--- src/rtl/child_seq_pkg.sv ---
// Shared types and helpers for the child start-up sequencer.
package child_seq_pkg;

  typedef enum logic [2:0] {
    IDLE,
    LAUNCH,
    WAIT,
    FINISH,
    ERROR
  } state_e;

  function automatic int idx_w(input int n);
    return (n > 1) ? $clog2(n) : 1;
  endfunction

endpackage

--- src/rtl/child_seq_timer.sv ---
// Watchdog counter: cleared outside WAIT, counts while enabled, holds at TIMEOUT-1.
module child_seq_timer #(
  parameter int TMR_W   = 8,
  parameter int TIMEOUT = 200
) (
  input  logic clk,
  input  logic rst,
  input  logic clear,
  input  logic enable,
  output logic expire
);

  localparam logic [TMR_W-1:0] LAST = TMR_W'(TIMEOUT - 1);

  logic [TMR_W-1:0] count_q;

  assign expire = (count_q == LAST);

  always_ff @(posedge clk) begin
    if (rst || clear) begin
      count_q <= '0;
    end else if (enable && !expire) begin
      count_q <= count_q + 1'b1;
    end
  end

endmodule

--- src/rtl/child_seq_ctrl.sv ---
// Start-up sequencer: launches each child in index order and waits for its done.
//
//  state  | meaning
//  IDLE   | waiting for start_i
//  LAUNCH | one-cycle start pulse to child[idx]
//  WAIT   | watching child_done_i[idx] under the watchdog
//  FINISH | all children done, done_o pulse
//  ERROR  | child[err_idx] timed out, error_o held until start_i/abort_i
module child_seq_ctrl
  import child_seq_pkg::*;
#(
  parameter int NUM_CHILD = 5,
  parameter int TIMEOUT   = 200,
  parameter int TMR_W     = 8,
  localparam int IDX_W    = idx_w(NUM_CHILD)
) (
  input  logic                 clk,
  input  logic                 rst,
  input  logic                 start_i,
  input  logic                 abort_i,
  output logic [NUM_CHILD-1:0] child_start_o,
  input  logic [NUM_CHILD-1:0] child_done_i,
  output logic                 busy_o,
  output logic                 done_o,
  output logic                 error_o,
  output logic [IDX_W-1:0]     err_idx_o,
  output logic [IDX_W-1:0]     cur_idx_o
);

  localparam logic [IDX_W-1:0] LAST_IDX = IDX_W'(NUM_CHILD - 1);

  state_e           state_q, state_d;
  logic [IDX_W-1:0] idx_q, idx_d;
  logic [IDX_W-1:0] err_idx_q, err_idx_d;
  logic             err_q, err_d;
  logic             expire;
  logic             done_sel;
  logic             tmr_clear;
  logic             tmr_enable;

  assign tmr_enable = (state_q == WAIT);
  assign tmr_clear  = (state_q != WAIT);

  child_seq_timer #(
    .TMR_W   (TMR_W),
    .TIMEOUT (TIMEOUT)
  ) u_timer (
    .clk    (clk),
    .rst    (rst),
    .clear  (tmr_clear),
    .enable (tmr_enable),
    .expire (expire)
  );

  assign done_sel = child_done_i[idx_q];

  always_ff @(posedge clk) begin
    if (rst) begin
      state_q   <= IDLE;
      idx_q     <= '0;
      err_q     <= 1'b0;
      err_idx_q <= '0;
    end else begin
      state_q   <= state_d;
      idx_q     <= idx_d;
      err_q     <= err_d;
      err_idx_q <= err_idx_d;
    end
  end

  always_comb begin
    state_d   = state_q;
    idx_d     = idx_q;
    err_d     = err_q;
    err_idx_d = err_idx_q;
    case (state_q)
      IDLE: begin
        if (start_i && !abort_i) begin
          state_d   = LAUNCH;
          idx_d     = '0;
          err_d     = 1'b0;
          err_idx_d = '0;
        end
      end
      LAUNCH: begin
        if (abort_i) begin
          state_d = IDLE;
          idx_d   = '0;
        end else begin
          state_d = WAIT;
        end
      end
      WAIT: begin
        // abort beats done, and done beats a same-cycle timeout
        if (abort_i) begin
          state_d = IDLE;
          idx_d   = '0;
        end else if (done_sel) begin
          if (idx_q == LAST_IDX) begin
            state_d = FINISH;
          end else begin
            state_d = LAUNCH;
            idx_d   = idx_q + 1'b1;
          end
        end else if (expire) begin
          state_d   = ERROR;
          err_d     = 1'b1;
          err_idx_d = idx_q;
        end
      end
      FINISH: begin
        state_d = IDLE;
        idx_d   = '0;
      end
      ERROR: begin
        if (abort_i) begin
          state_d   = IDLE;
          idx_d     = '0;
          err_d     = 1'b0;
          err_idx_d = '0;
        end else if (start_i) begin
          state_d   = LAUNCH;
          idx_d     = '0;
          err_d     = 1'b0;
          err_idx_d = '0;
        end
      end
      default: begin
        state_d = IDLE;
        idx_d   = '0;
      end
    endcase
  end

  assign child_start_o = (state_q == LAUNCH) ? (NUM_CHILD'(1) << idx_q) : '0;
  assign busy_o        = (state_q == LAUNCH) || (state_q == WAIT) || (state_q == FINISH);
  // an abort landing on the FINISH cycle suppresses the completion pulse
  assign done_o        = (state_q == FINISH) && !abort_i;
  assign error_o       = err_q;
  assign err_idx_o     = err_idx_q;
  assign cur_idx_o     = idx_q;

endmodule
--- config.mk ---
export PLATFORM = ihp-sg13g2
export DESIGN_NAME = child_seq_ctrl
export DESIGN_NICKNAME = d
export VERILOG_FILES = /design/src/rtl/child_seq_pkg.sv /design/src/rtl/child_seq_timer.sv /design/src/rtl/child_seq_ctrl.sv
export SDC_FILE = /design/constraint.sdc
export NUM_CORES = 1
export LEC_CHECK = 0
export ABC_AREA = 1
export BUFFER_PORTS_ARGS = -buffer_cell sg13g2_buf_2
export CAP_MARGIN = 20
export CORE_MARGIN = 30
export CORE_UTILIZATION = 24
export DETAILED_ROUTE_END_ITERATION = 16
export GPL_TIMING_DRIVEN = 0
export PLACE_DENSITY = 0.5
export SYNTH_ARGS = -nofsm -noshare
export SYNTH_HDL_FRONTEND = slang
export SYNTH_SLANG_ARGS = --single-unit
--- constraint.sdc ---
create_clock -name clk -period 2 [get_ports clk]
set_clock_uncertainty 0.05 [all_clocks]
set_input_delay 0.3 -clock clk [delete_from_list [all_inputs] [get_ports clk]]
set_output_delay 0.3 -clock clk [all_outputs]
set_load 0.02 [all_outputs]
After elaboration in Yosys (flattened, before gate mapping)
Index checks and enable logic that the tools add are counted.
- register bits: 18
- latch bits: 0
- RAM bits: 0
- bits in read-only memories: 0
- output and inout port bits: 14
- word-level logic and storage cells: 69
- memories kept: 0
- $add $sub $neg: 2
- multiply operators: 0
- divide/modulo/power cells: 0
- magnitude comparators: 1
- eq/ne operators: 16
- shifts and indexed selects: 1
- mux-type cells: 31
- bitwise gates (word level): 0
- reduce and logical (&&, ||, !) cells: 13
- operators by type and width (kind ; count):
    two-way mux 3 bit ; 16
    one-hot mux 3 bit (4 select lines) ; 2
    inequality test 2 bit (second input constant) ; 5
    inequality test 3 bit (second input constant) ; 3
    one-hot mux 3 bit (3 select lines) ; 1
    adder 8 x 1 -> 8 bit (second input constant) ; 1
    equality test 8 bit (second input constant) ; 1
    two-way mux 1 bit ; 7
    equality test 3 x 2 -> 1 bit (second input constant) ; 2
    equality test 3 bit (second input constant) ; 2
    AND reduction 6 bit ; 1
    two-way mux 5 bit ; 1
    AND reduction 5 bit ; 1
    << shifter 1 x 3 -> 5 bit (first input constant) ; 1
    less-than comparator 3 x 4 -> 1 bit (second input constant) ; 1
    two-way mux 2 bit ; 2
    inequality test 4 bit (second input constant) ; 1
    adder 3 x 1 -> 3 bit (second input constant) ; 1
    binary-select mux 1 bit (select 3 bit) ; 1
    equality test 3 x 1 -> 1 bit (second input constant) ; 1
    logical AND 1 bit ; 3
    zero test 3 bit ; 1
    logical OR 1 bit ; 3
    inequality test 3 x 2 -> 1 bit (second input constant) ; 1
    other kinds (4) ; 5

Longest topological paths before layout
Gate-level depths: netlist of the first run.
- depth after elaboration: 5
- depth in mapped cells: 11
- gate-level depth less buffers: 11

Cells and area by module
A second synthesis of the first run with hierarchy kept.
- cells, all modules: 166
- area total of the unflattened synthesis: 2130.1 um^2
- by module, submodules not included (module ; times used ; cells an instance ; area an instance (um^2) ; seq. area each (um^2)):
    child_seq_ctrl ; 1 ; 116 ; 1389.8 ; 489.9
    child_seq_timer ; 1 ; 50 ; 740.3 ; 391.9

Least setup slack after synthesis of the first run
OpenSTA, ideal clock, no wires.
- path type: flip-flop to flip-flop
- from: register idx_q[0] (netlist: cur_idx_o[0])
- to: register idx_q[0] (netlist: cur_idx_o[0])
- library setup time: 0.119 ns
- data arrival time: 0.964 ns
- data required time: 1.831 ns
- setup slack: 0.867 ns
- cell stages (with the launch flop): 12
- buffers on the path: 0
- clock period less this slack: 1.133 ns
- cells stage by stage: dfrbpq_1 inv_1 nand3_1 nand2_1 nor2_1 nor2_1 nor2b_1 nand2_2 nand2_1 inv_1 nor2_1 nor2_1
- longest elaborated chain between the ends: 5
- RTL lines (what ; RTL line ; text):
    from (decl) ; child_seq_ctrl.sv:33 ; logic [IDX_W-1:0] idx_q, idx_d;
    from (signal assigned) ; child_seq_ctrl.sv:65 ; idx_q <= idx_d;
    adder 3 x 1 -> 3 bit ; child_seq_ctrl.sv:103 ; idx_d = idx_q + 1'b1;
    two-way mux 3 bit ; child_seq_ctrl.sv:99 ; if (idx_q == LAST_IDX) begin
    two-way mux 3 bit ; child_seq_ctrl.sv:98 ; end else if (done_sel) begin
    two-way mux 3 bit ; child_seq_ctrl.sv:95 ; if (abort_i) begin
    one-hot mux 3 bit (4 select lines) ; child_seq_ctrl.sv:76 ; case (state_q)
Several ways; a longest one is shown, not always the timed one. The select of a mux whose other input is x is not followed.
A chain may end at the register's enable or synchronous reset.

Final worst setup path of the first run
- from: register state_q[2]
- to: output child_start_o[0]
- longest elaborated chain between the ends: 2
- RTL lines (what ; RTL line ; text):
    from (decl) ; child_seq_ctrl.sv:32 ; state_e state_q, state_d;
    from (signal assigned) ; child_seq_ctrl.sv:64 ; state_q <= state_d;
    equality test 3 x 1 -> 1 bit ; child_seq_ctrl.sv:135 ; assign child_start_o = (state_q == LAUNCH) ? (NUM_CHILD'(1) << idx_q) : '0;
    two-way mux 5 bit ; child_seq_ctrl.sv:135 ;
    to (decl) ; child_seq_ctrl.sv:21 ; output logic [NUM_CHILD-1:0] child_start_o,
No other way between the ends.

==> results by group, run 1 <==
STA
  • Max-slew violations: 0
  • Min Hold Slack: 210.0 ps
  • Worst slew margin: 91.47%
  • TNS Setup: 0 ps
  • RSZ-0062 raised after global routing: no
  • Least-Margin Pin Slew: 213.9 ps
  • Fmax: 734.3 MHz
  • Post-layout min period: 1362 ps
  • Pins over their fanout limit: 0
  • Final setup fails: 0
  • Number of hold violations in the final report: 0
  • Period utilisation layout: 68.09%

Synth
  • Largest cells by area after synthesis: dfrbpq_1 (43%), nor2_1 (11%), nand2_1 (10%)
  • Mux contribution to synthesized area: 0%
  • FF+latch count, synth: 18
  • Sequential cell area fraction in the yosys report: 43.32%
  • Synthesized area per cell: 12.64 sq um
  • Netlist cell types: 23
  • Synth Cell Area: 0.002036 sq mm
  • Largest family of logic cells by synthesized area: simple AND/OR/NAND/NOR gates
  • Mapped Cells: 161
  • Share of the synthesized area in the top cell type: 43.32%
  • Cell taking the most area after synthesis: dfrbpq_1
  • XOR/XNOR Fraction of Synth Area: 0.7130%
  • Simple-gate share of the synthesized area: 44.12%
  • Yosys warnings: 1
  • Compound-Gate Fraction of Synth Area: 4.902%

Clock tree
  • Root Driver: buf_4
  • Htree depth: 2
  • CTS clk-pin slew, worst paths: 40 ps
  • Clock buffer count from CTS: 5
  • TritonCTS Sinks: 18
  • Hold-fix buffers, CTS: 0
  • Post-CTS setup buffer count: 0
  • Longest Clk Path Bufs: 2
  • CTS tree: built
  • Cts repair resizes: 0
  • Worst-Skew Late Latency: 190 ps

Drt
  • Initial DRC Count: 26
  • 1st-pass router iterations: 4
  • DR WL Metal3: 1.987 mm
  • DR WL Metal4: 24 um
  • Vias per cell: 4.928
  • Via count: 1,030
  • WL/cell: 19.00 um
  • ANT nets after route: 0
  • DRC viols: 0
  • WL final: 3.971 mm
  • WL Metal2: 1.959 mm

Critical path
  • CP Capture Type: output pin
  • Crit-path slowest cell: dfrbpq_1
  • Setup crit start kind: register
  • Worst endpoint required time: 1650 ps
  • Crit Path Max Fanout: 4
  • CP Buf/Inv Count: 2
  • Cell family with most CP delay: simple AND/OR/NAND/NOR gates
  • CP peak stage delay: 210 ps
  • Crit path cell chain: inv_1, nand3_1, nand2b_1, nor2_1, buf_2
  • Crit path kind: register to output pin
  • Arrival @ worst endpoint: 1010 ps

Floorplan
  • Core ar.: 0.008317 sq mm
  • Top Ports: 23
  • Die area: 0.02313 sq mm
  • Tap Count: 0
  • Die width: 152.1 um
  • Chip Height: 152.1 um
  • Row Count: 24
  • Initial core utilization: 24.48%

Power
  • Pwr Total: 0.8488 mW
  • Leak: 366.0 nW
  • Maximum vdd drop: 0.001936 V
  • Pwr/cell area: 345.8 mW/mm^2

Worst hold path
  • Min-delay worst type: primary input to register

Final layout
  • Final instance area: 0.002455 sq mm
  • Final net count: 218
  • Most frequent cells in the layout: nor2_1 (32), nand2_1 (29), inv_1 (22), buf_2 (21)
  • Register Area: 881.8 sq um
  • Area Growth Syn to Fin: 20.59%
  • N_diodes: 0
  • Multi-input gate area: 0.001012 sq mm
  • Share of cells above drive strength 1: 18.66%
  • Fill cell count: 603
  • Post-Layout Cell Count: 209
  • Commonest non-fill, non-tap cell in the layout: nor2_1

Outcome
  • Status: finished, final reports clean

Placement
  • Cell Area, Placed: 0.002371 sq mm
  • Detailed Place HPWL: 3.313 mm
  • Post-placement cell count: 202
  • RePlAce Congestion: 0.5003
  • Port Buffers: 21

GRT
  • GRT Total Usage: 2.413%
  • Antenna violations before repair: 0
  • Total congestion overflow: 0
  • Vias in the first global route: 1,112
  • Largest net degree at the start of global routing: 9
  • Global-route wire length before repair: 6.228 mm

Run
  • Max_cap viols: 0
-- power breakdown --
part / internal [mW] / switching (mW) / total (mW)
combinational: 0.0507 / 0.100 / 0.151
clock: 0.0949 / 0.0892 / 0.184
sequential: 0.506 / 0.00676 / 0.513
total: 0.652 / 0.196 / 0.849
-- synth_stat cells --
master,instances
nor2b_1,5
nor2_2,3
inv_2,1
nor3_1,9
nor3_2,2
inv_1,20
nand3_1,15
nand2_2,4
nand2b_1,3
a21oi_1,9
xnor2_1,1
nand3b_1,1
nand2_1,29
and2_2,1
tiehi,1
nor2_1,32
and2_1,1
inv_4,1
nor4_1,1
nor2b_2,1
o21ai_1,2
dfrbpq_1,18
buf_1,1
-- final timing paths --
check                                         to    startpoint  slack (ps)  depth (start not counted)
worst min register to register      err_idx_o[1]  err_idx_o[1]         250                          2
worst min-delay path                err_idx_o[1]           rst         210                          2
worst max-delay path            child_start_o[0]    state_q[2]         640                          5
worst max register to register      cur_idx_o[0]  cur_idx_o[0]         660                         12
-- flip-flops by register name (all words and copies together), names as in the netlist --
name,cells
cur_idx_o,3
state_q,3
error_o,1
err_idx_o,3
u_timer.count_q,8
-- logic make-up (layout without fill, tap and decap cells) --
logic type	after synthesis	count (layout)
xor gates and xnor gates	1	1
other	1	18
buffers and inverters	23	54
DFF	18	18
and+or+nand+nor	107	107
AOI/OAI and AO/OA	11	11
-- area by class of cell --
| type | count | share of cell area [%] |
|---|---|---|
| tie cells | 18 | 5.322 |
| plain buffers | 1 | 0.2956 |
| multi-input cells | 119 | 41.24 |
| inverters | 22 | 5.174 |
| flip-flops and latches | 18 | 35.92 |
| repair buffers | 24 | 8.647 |
| clock inverters | 2 | 0.4435 |
| clock buffers | 5 | 2.956 |
-- metrics by stage --
| step | setup slack [ps] | utilization (%) |
|---|---|---|
| CTS | 600.8 | 29.52 |
| finish | 638.2 | 29.52 |
| detailed placement | 649.7 | 28.51 |
| floorplan | 867.4 | - |
| global route | 493.8 | 29.52 |
| global placement | 698.5 | 28.25 |
-- per-layer routing --
| metal | share of wire, % | vias up | track usage, % |
|---|---|---|---|
| Metal4 | 0.60 | 0 | 0 |
| Metal3 | 50 | 6 | 4.350 |
| Metal1 | - | 597 | - |
| Metal2 | 49 | 427 | 5.400 |
| Metal5 | 0 | - | 0 |
Power figures use the tool's default switching activity.
==> inputs of run 2 (changes only) <==
Settings changed: ABC_AREA 1 to 0, PLACE_DENSITY 0.5 to 0.49.
Clock period 2 ns to 1.3 ns, I/O delays scaled along.
==> results by group, run 2 <==
Synth
  • Prevailing post-synth register cell: dfrbpq_1 (unchanged)
  • Synth Cell Area: 0.002058 sq mm (was 0.002036 sq mm)
  • Netlist cell types: 34 (was 23)
  • Sequential cell area fraction in the yosys report: 42.86% (was 43.32%)
  • Largest cells by area after synthesis: dfrbpq_1 (43%), nor2_1 (6.0%), nand2_1 (4.6%) (was dfrbpq_1 (43%), nor2_1 (11%), nand2_1 (10%))
  • Yosys warnings: 1 (unchanged)
  • Most frequent cell after synthesis: dfrbpq_1 (was nor2_1)
  • Synthesized area per cell: 14.80 sq um (was 12.64 sq um)
  • Commonest cells post-synth: dfrbpq_1 (18), nor2_1 (17), nand2_1 (13) (was nor2_1 (32), nand2_1 (29), inv_1 (20))
  • Cell taking the most area after synthesis: dfrbpq_1 (unchanged)
  • Mapped Cells: 139 (was 161)
  • FF+latch count, synth: 18 (unchanged)
  • Share of the synthesized area in the top cell type: 42.86% (was 43.32%)

Floorplan
  • Chip Height: 152.6 um (was 152.1 um)
  • Top Ports: 23 (unchanged)
  • Initial core utilization: 24.61% (was 24.48%)
  • Row Count: 24 (unchanged)
  • Tap Count: 0 (unchanged)
  • Die area: 0.02328 sq mm (was 0.02313 sq mm)
  • Die width: 152.6 um (was 152.1 um)
  • Core ar.: 0.008361 sq mm (was 0.008317 sq mm)

GRT
  • Global-route wire length before repair: 6.811 mm (was 6.228 mm)
  • Total congestion overflow: 0 (unchanged)
  • Largest net degree at the start of global routing: 9 (unchanged)
  • Antenna violations before repair: 0 (unchanged)
  • Vias in the first global route: 1,177 (was 1,112)
  • GRT Total Usage: 2.607% (was 2.413%)

Power
  • Leak: 354.0 nW (was 366.0 nW)
  • Pwr/cell area: 455.8 mW/mm^2 (was 345.8 mW/mm^2)
  • Maximum vdd drop: 0.002934 V (was 0.001936 V)

Clock tree
  • Longest Clk Path Bufs: 2 (unchanged)
  • Htree depth: 2 (unchanged)
  • CTS clk-pin slew, worst paths: 40 ps (about the same)
  • TritonCTS Sinks: 18 (unchanged)
  • CTS tree: built (unchanged)
  • Worst-Skew Late Latency: 190 ps (about the same)
  • Root Driver: buf_4 (unchanged)
  • Clock buffer count from CTS: 5 (unchanged)

Final layout
  • Largest register FFs: 8 (unchanged)
  • Fill cell count: 593 (was 603)
  • Commonest non-fill, non-tap cell in the layout: buf_2 (was nor2_1)
  • Post-Layout Cell Count: 207 (was 209)
  • Register bank with the most flops: u_timer.count_q (unchanged)
  • Area Growth Syn to Fin: 34.92% (was 20.59%)
  • Final net count: 216 (was 218)
  • Fin util: 33.20% (was 29.52%)
  • N_diodes: 0 (unchanged)
  • Most frequent cells in the layout: buf_2 (23), buf_1 (20), tiehi (18), nor2_1 (15), dfrbpq_1 (14) (was nor2_1 (32), nand2_1 (29), inv_1 (22), buf_2 (21))
  • Share of cells above drive strength 1: 26.57% (was 18.66%)

Drt
  • WL/cell: 21.53 um (was 19.00 um)
  • WL final: 4.456 mm (was 3.971 mm)
  • Vias per cell: 5.295 (was 4.928)
  • Initial DRC Count: 51 (was 26)
  • ANT nets after route: 0 (unchanged)
  • DRC viols: 0 (unchanged)
  • 1st-pass router iterations: 4 (unchanged)
  • Via count: 1,096 (was 1,030)

STA
  • Worst slew margin: 91.41% (was 91.47%)
  • Worst setup margin: 10.81 ps (was 638.2 ps)
  • TNS Setup: 0 ps (unchanged)
  • Final setup fails: 0 (unchanged)
  • Least-Margin Pin Slew: 215.5 ps (was 213.9 ps)
  • Pins over their fanout limit: 0 (unchanged)
  • Fmax: 775.7 MHz
  • Number of hold violations in the final report: 0 (unchanged)
  • RSZ-0062 raised after global routing: yes (was no)
  • Max-slew violations: 0 (unchanged)
  • Period utilisation layout: 99.17%
  • Post-layout min period: 1289 ps

Placement
  • Port Buffers: 20 (was 21)
  • Pre-CTS setup slack: -158.7 ps (was 649.7 ps)
  • Post-placement cell count: 183 (was 202)
  • RePlAce Congestion: 0.4868 (was 0.5003)
  • Detailed Place HPWL: 3.340 mm (was 3.313 mm)

Critical path
  • Crit path kind: register to output pin (unchanged)
  • Crit-path slowest cell: nor4_2 (was dfrbpq_1)
  • Worst endpoint required time: 1050 ps (was 1650 ps)
  • CP peak stage delay: 220 ps (was 210 ps)
  • Crit path cell chain: buf_8, inv_8, nor4_2, buf_1, and2_1, buf_2 (was inv_1, nand3_1, nand2b_1, nor2_1, buf_2)
  • Arrival @ worst endpoint: 1040 ps (was 1010 ps)
  • CP Capture Type: output pin (unchanged)
  • Crit Path Max Fanout: 6 (was 4)
  • Setup crit start kind: register (unchanged)

Outcome
  • Status: finished, final reports clean (unchanged)

Run
  • Max_cap viols: 0 (unchanged)

Worst hold path
  • Min-delay worst type: primary input to register (unchanged)
## run 2: report_power, final
group	internal [mW]	switching, mW
registers	0.771	0.0108
clock network	0.146	0.135
logic	0.0881	0.114
## run 2: final timing paths
check,from,to,slack (ps),depth (start not counted)
hold / removal,rst,cur_idx_o[0],90,2
setup reg to reg,state_q[0],err_idx_o[1],60,8
hold reg to reg,u_timer.count_q[0],u_timer.count_q[0],250,1
setup / recovery,state_q[0],child_start_o[0],10,6
## run 2: layout make-up
cell class	instances	area [sq um]	area share, %
multi-input combinational	107	1094	39.41
sequential	18	889.1	32.03
timing repair buffer	46	477.2	17.19
tie	18	130.6	4.706
clock buffer	5	72.58	2.614
buffer	5	56.25	2.026
inverter	6	45.36	1.634
clock inverter	2	10.89	0.3922
## run 2: per-stage QoR
stage	area [sq um]	power, mW	hold WS, ps
finish	2776	1.265	92.38
global route	2776	1.321	81.32
CTS	2627	1.247	82.60
detailed placement	2413	0.9432	244.4
global placement	2362	0.9403	243.4
floorplan	2181	0.8912	223.6
## run 2: what timing repair did
| action | CTS | global route |
|---|---|---|
| hold buffers | 0 | 0 |
| resized for setup | 14 | 16 |
| endpoints found under the setup margin | 13 | 14 |
| pin swaps | 7 | 11 |
| setup buffers | 9 | 10 |
## run 2: cells by family (layout without fill, tap and decap cells)
group / Yosys count / after routing / share of synthesized area [%]
other cells: 1 / 18 / 0.3528
compound gates: 25 / 25 / 12.61
mux: 2 / 2 / 1.764
buf+inv: 13 / 64 / 5.115
xor+xnor: 5 / 5 / 3.528
simple gates: 75 / 75 / 33.78
flops: 18 / 18 / 42.86
## run 2: per-layer routing
layer,GRT usage [%],vias to the layer above,wire (um)
Metal5,0,-,0
Metal4,0,0,23
Metal2,5.860,482,2368
Metal3,4.679,4,2063
Metal1,-,610,-
## run 2: critical path: cells and delay by family (launching register included)
family                 cells  cell delay (ps)
buffers and inverters      4              350
AND/OR/NAND/NOR            2              310
flip-flops                 1              200
==> inputs of run 3 (changes only) <==
Settings changed: CORE_UTILIZATION 24 to 51, PLACE_DENSITY 0.49 to 0.84.
==> results by group, run 3 (synthesis results as in run 2) <==
Critical path
  • Arrival @ worst endpoint: 1050 ps (was 1040 ps)
  • R2r endpoint: err_idx_o[0] (was err_idx_o[1])
  • CP Buf/Inv Count: 4 (unchanged)
  • R2R Setup Slk: 30 ps (was 60 ps)
  • Cell family with most CP delay: buffers and inverters (unchanged)
  • Crit path cell chain: buf_8, inv_8, nor4_2, buf_1, and2_2, buf_8 (was buf_8, inv_8, nor4_2, buf_1, and2_1, buf_2)
  • Worst R2R Path Depth: 7 (was 8)
  • CP Capture Type: output pin (unchanged)
  • Critical R2R Launch: cur_idx_o[0] (was state_q[0])
  • CP peak stage delay: 220 ps (about the same)
  • Crit-path slowest cell: dfrbpq_2 (was nor4_2)
  • Most used cell, CP: buf_8
  • Worst endpoint required time: 1050 ps (about the same)
  • Setup crit start kind: register (unchanged)
  • Crit Path Max Fanout: 5 (was 6)
  • Crit path kind: register to output pin (unchanged)

Power
  • Psw: 0.2693 mW (was 0.2604 mW)
  • Pwr/cell area: 426.2 mW/mm^2 (was 455.8 mW/mm^2)
  • Switching share of power: 22.18% (was 20.58%)
  • Comb pwr share: 18.6% (was 16.0%)
  • Leak: 76.42 nW (was 354.0 nW)
  • Clock power frac: 17.2% (was 22.3%)
  • Maximum vdd drop: 0.002551 V (was 0.002934 V)
  • P_int: 0.9448 mW (was 1.005 mW)
  • Share of total power in sequential cells: 64.2% (was 61.8%)

Clock tree
  • Clock buffer count from CTS: 5 (unchanged)
  • Root Driver: buf_2 (was buf_4)
  • Worst-Skew Late Latency: 200 ps (was 190 ps)
  • TritonCTS Sinks: 18 (unchanged)
  • Longest Clk Path Bufs: 2 (unchanged)
  • CTS tree: built (unchanged)
  • CTS clk-pin slew, worst paths: 50 ps (was 40 ps)
  • Htree depth: 2 (unchanged)

Worst hold path
  • Min-delay worst type: primary input to register (unchanged)
  • Hold endpoint: state_q[2] (was cur_idx_o[0])
  • WHS Path Cells: 2 (unchanged)
  • Hold wc startpoint: rst (unchanged)

STA
  • TNS Setup: 0 ps (unchanged)
  • Post-layout min period: 1296 ps (was 1289 ps)
  • Fmax: 771.8 MHz (was 775.7 MHz)
  • Number of hold violations in the final report: 0 (unchanged)
  • RSZ-0062 raised after global routing: yes (unchanged)
  • Period utilisation layout: 99.67% (was 99.17%)
  • Min Hold Slack: 110.6 ps (was 92.38 ps)
  • Pins over their fanout limit: 0 (unchanged)
  • Max-slew violations: 0 (unchanged)
  • Final setup fails: 0 (unchanged)
  • Least-Margin Pin Slew: 249.7 ps (was 215.5 ps)
  • Worst slew margin: 90.04% (was 91.41%)
  • Worst setup margin: 4.350 ps (was 10.81 ps)

GRT
  • Largest net degree at the start of global routing: 9 (unchanged)
  • Antenna violations before repair: 0 (unchanged)
  • GRT Total Usage: 4.323% (was 2.607%)
  • Total congestion overflow: 0 (unchanged)
  • Vias in the first global route: 1,116 (was 1,177)
  • Global-route wire length before repair: 7.351 mm (was 6.811 mm)

Floorplan
  • Chip Height: 123.5 um (was 152.6 um)
  • Initial core utilization: 54.10% (was 24.61%)
  • Tap Count: 0 (unchanged)
  • Core ar.: 0.003803 sq mm (was 0.008361 sq mm)
  • Top Ports: 23 (unchanged)
  • Row Count: 16 (was 24)
  • Die width: 123.5 um (was 152.6 um)
  • Die area: 0.01526 sq mm (was 0.02328 sq mm)

Drt
  • DR WL Metal3: 1.921 mm (was 2.063 mm)
  • DR WL Metal4: 424 um (was 23 um)
  • WL Metal2: 2.889 mm (was 2.368 mm)
  • Vias per cell: 5.972 (was 5.295)
  • Initial DRC Count: 171 (was 51)
  • Max Used Layer: Metal4 (unchanged)
  • WL final: 5.235 mm (was 4.456 mm)
  • 1st-pass router iterations: 4 (unchanged)
  • Via count: 1,266 (was 1,096)
  • DRC viols: 0 (unchanged)
  • ANT nets after route: 0 (unchanged)
  • WL/cell: 24.69 um (was 21.53 um)

Final layout
  • Post-Layout Cell Count: 212 (was 207)
  • Share of cells above drive strength 1: 29.25% (was 26.57%)
  • Largest register FFs: 8 (unchanged)
  • Area Growth Syn to Fin: 38.45% (was 34.92%)
  • Commonest non-fill, non-tap cell in the layout: buf_2 (unchanged)
  • N_diodes: 0 (unchanged)
  • Final net count: 221 (was 216)
  • Final instance area: 0.002849 sq mm (was 0.002776 sq mm)
  • Most frequent cells in the layout: buf_2 (27), buf_1 (26), tiehi (18), nor2_1 (15), dfrbpq_1 (14) (was buf_2 (23), buf_1 (20), tiehi (18), nor2_1 (15), dfrbpq_1 (14))
  • Register bank with the most flops: u_timer.count_q (unchanged)

Placement
  • Pre-CTS setup slack: -171.7 ps (was -158.7 ps)
  • RePlAce Congestion: 0.5304 (was 0.4868)
  • Cell Area, Placed: 0.002413 sq mm (unchanged)
  • Detailed Place HPWL: 3.579 mm (was 3.340 mm)
  • Port Buffers: 20 (unchanged)
  • Post-placement cell count: 183 (unchanged)

Outcome
  • Status: finished, final reports clean (unchanged)

Run
  • Max_cap viols: 0 (unchanged)
[run 3: worst max-delay path by stage]
stage	start	endpoint	slack, ps	cells past startpoint
CTS	cur_idx_o[0]	child_start_o[4]	3	6
floorplan	cur_idx_o[1]	state_q[2]	120	6
detailed placement	cur_idx_o[1]	state_q[2]	-170	7
finish	state_q[0]	child_start_o[0]	4	6
global route	state_q[0]	child_start_o[0]	-100	6
global placement	u_timer.count_q[0]	err_idx_o[0]	20	5
[run 3: what timing repair did]
item                                    CTS  global route
endpoints found under the setup margin   14            14
gates resized for setup                  22            18
setup buffers                             9            17
hold endpoints to repair                  0             0
hold buffers                              0             0
pin swaps                                 8            15
[run 3: worst reg2reg max path, delay by kind of cell, from the launching register on]
family / cells / stage delay [ps]
compound gates: 3 / 400
buf+inv: 2 / 210
flops: 1 / 220
simple gates: 2 / 250
[run 3: final cells by class]
| class | instances | area (sq um) |
|---|---|---|
| buffer | 3 | 23.59 |
| clock buffer | 5 | 45.36 |
| clock inverter | 2 | 10.89 |
| fill | 183 | 954.4 |
| inverter | 6 | 45.36 |
| multi-input combinational | 107 | 1147 |
| sequential | 18 | 889.1 |
| tie | 18 | 130.6 |
| timing repair buffer | 53 | 557.0 |
[run 3: per-stage QoR]
| step | power [mW] | utilization [%] |
|---|---|---|
| finish | 1.214 | 74.90 |
| global route | 1.263 | 74.90 |
| CTS | 1.172 | 69.18 |
| detailed placement | 0.9420 | 63.45 |
| global placement | 0.9309 | 62.12 |
| floorplan | 0.8912 | - |
[run 3: power by group through the flow]
stage,sequential [mW],clock (mW),combinational (mW)
after floorplan,0.785,0,0.106
after global placement,0.785,0,0.146
after detailed placement,0.786,0,0.156
after CTS,0.780,0.214,0.178
after global routing,0.780,0.240,0.243
final,0.780,0.208,0.226
[run 3: metal layers]
| layer | up-vias | global-route usage (%) |
|---|---|---|
| Metal1 | 622 | - |
| Metal2 | 561 | 11.66 |
| Metal3 | 83 | 6.117 |
| Metal4 | 0 | 0.1770 |
| Metal5 | - | 0 |
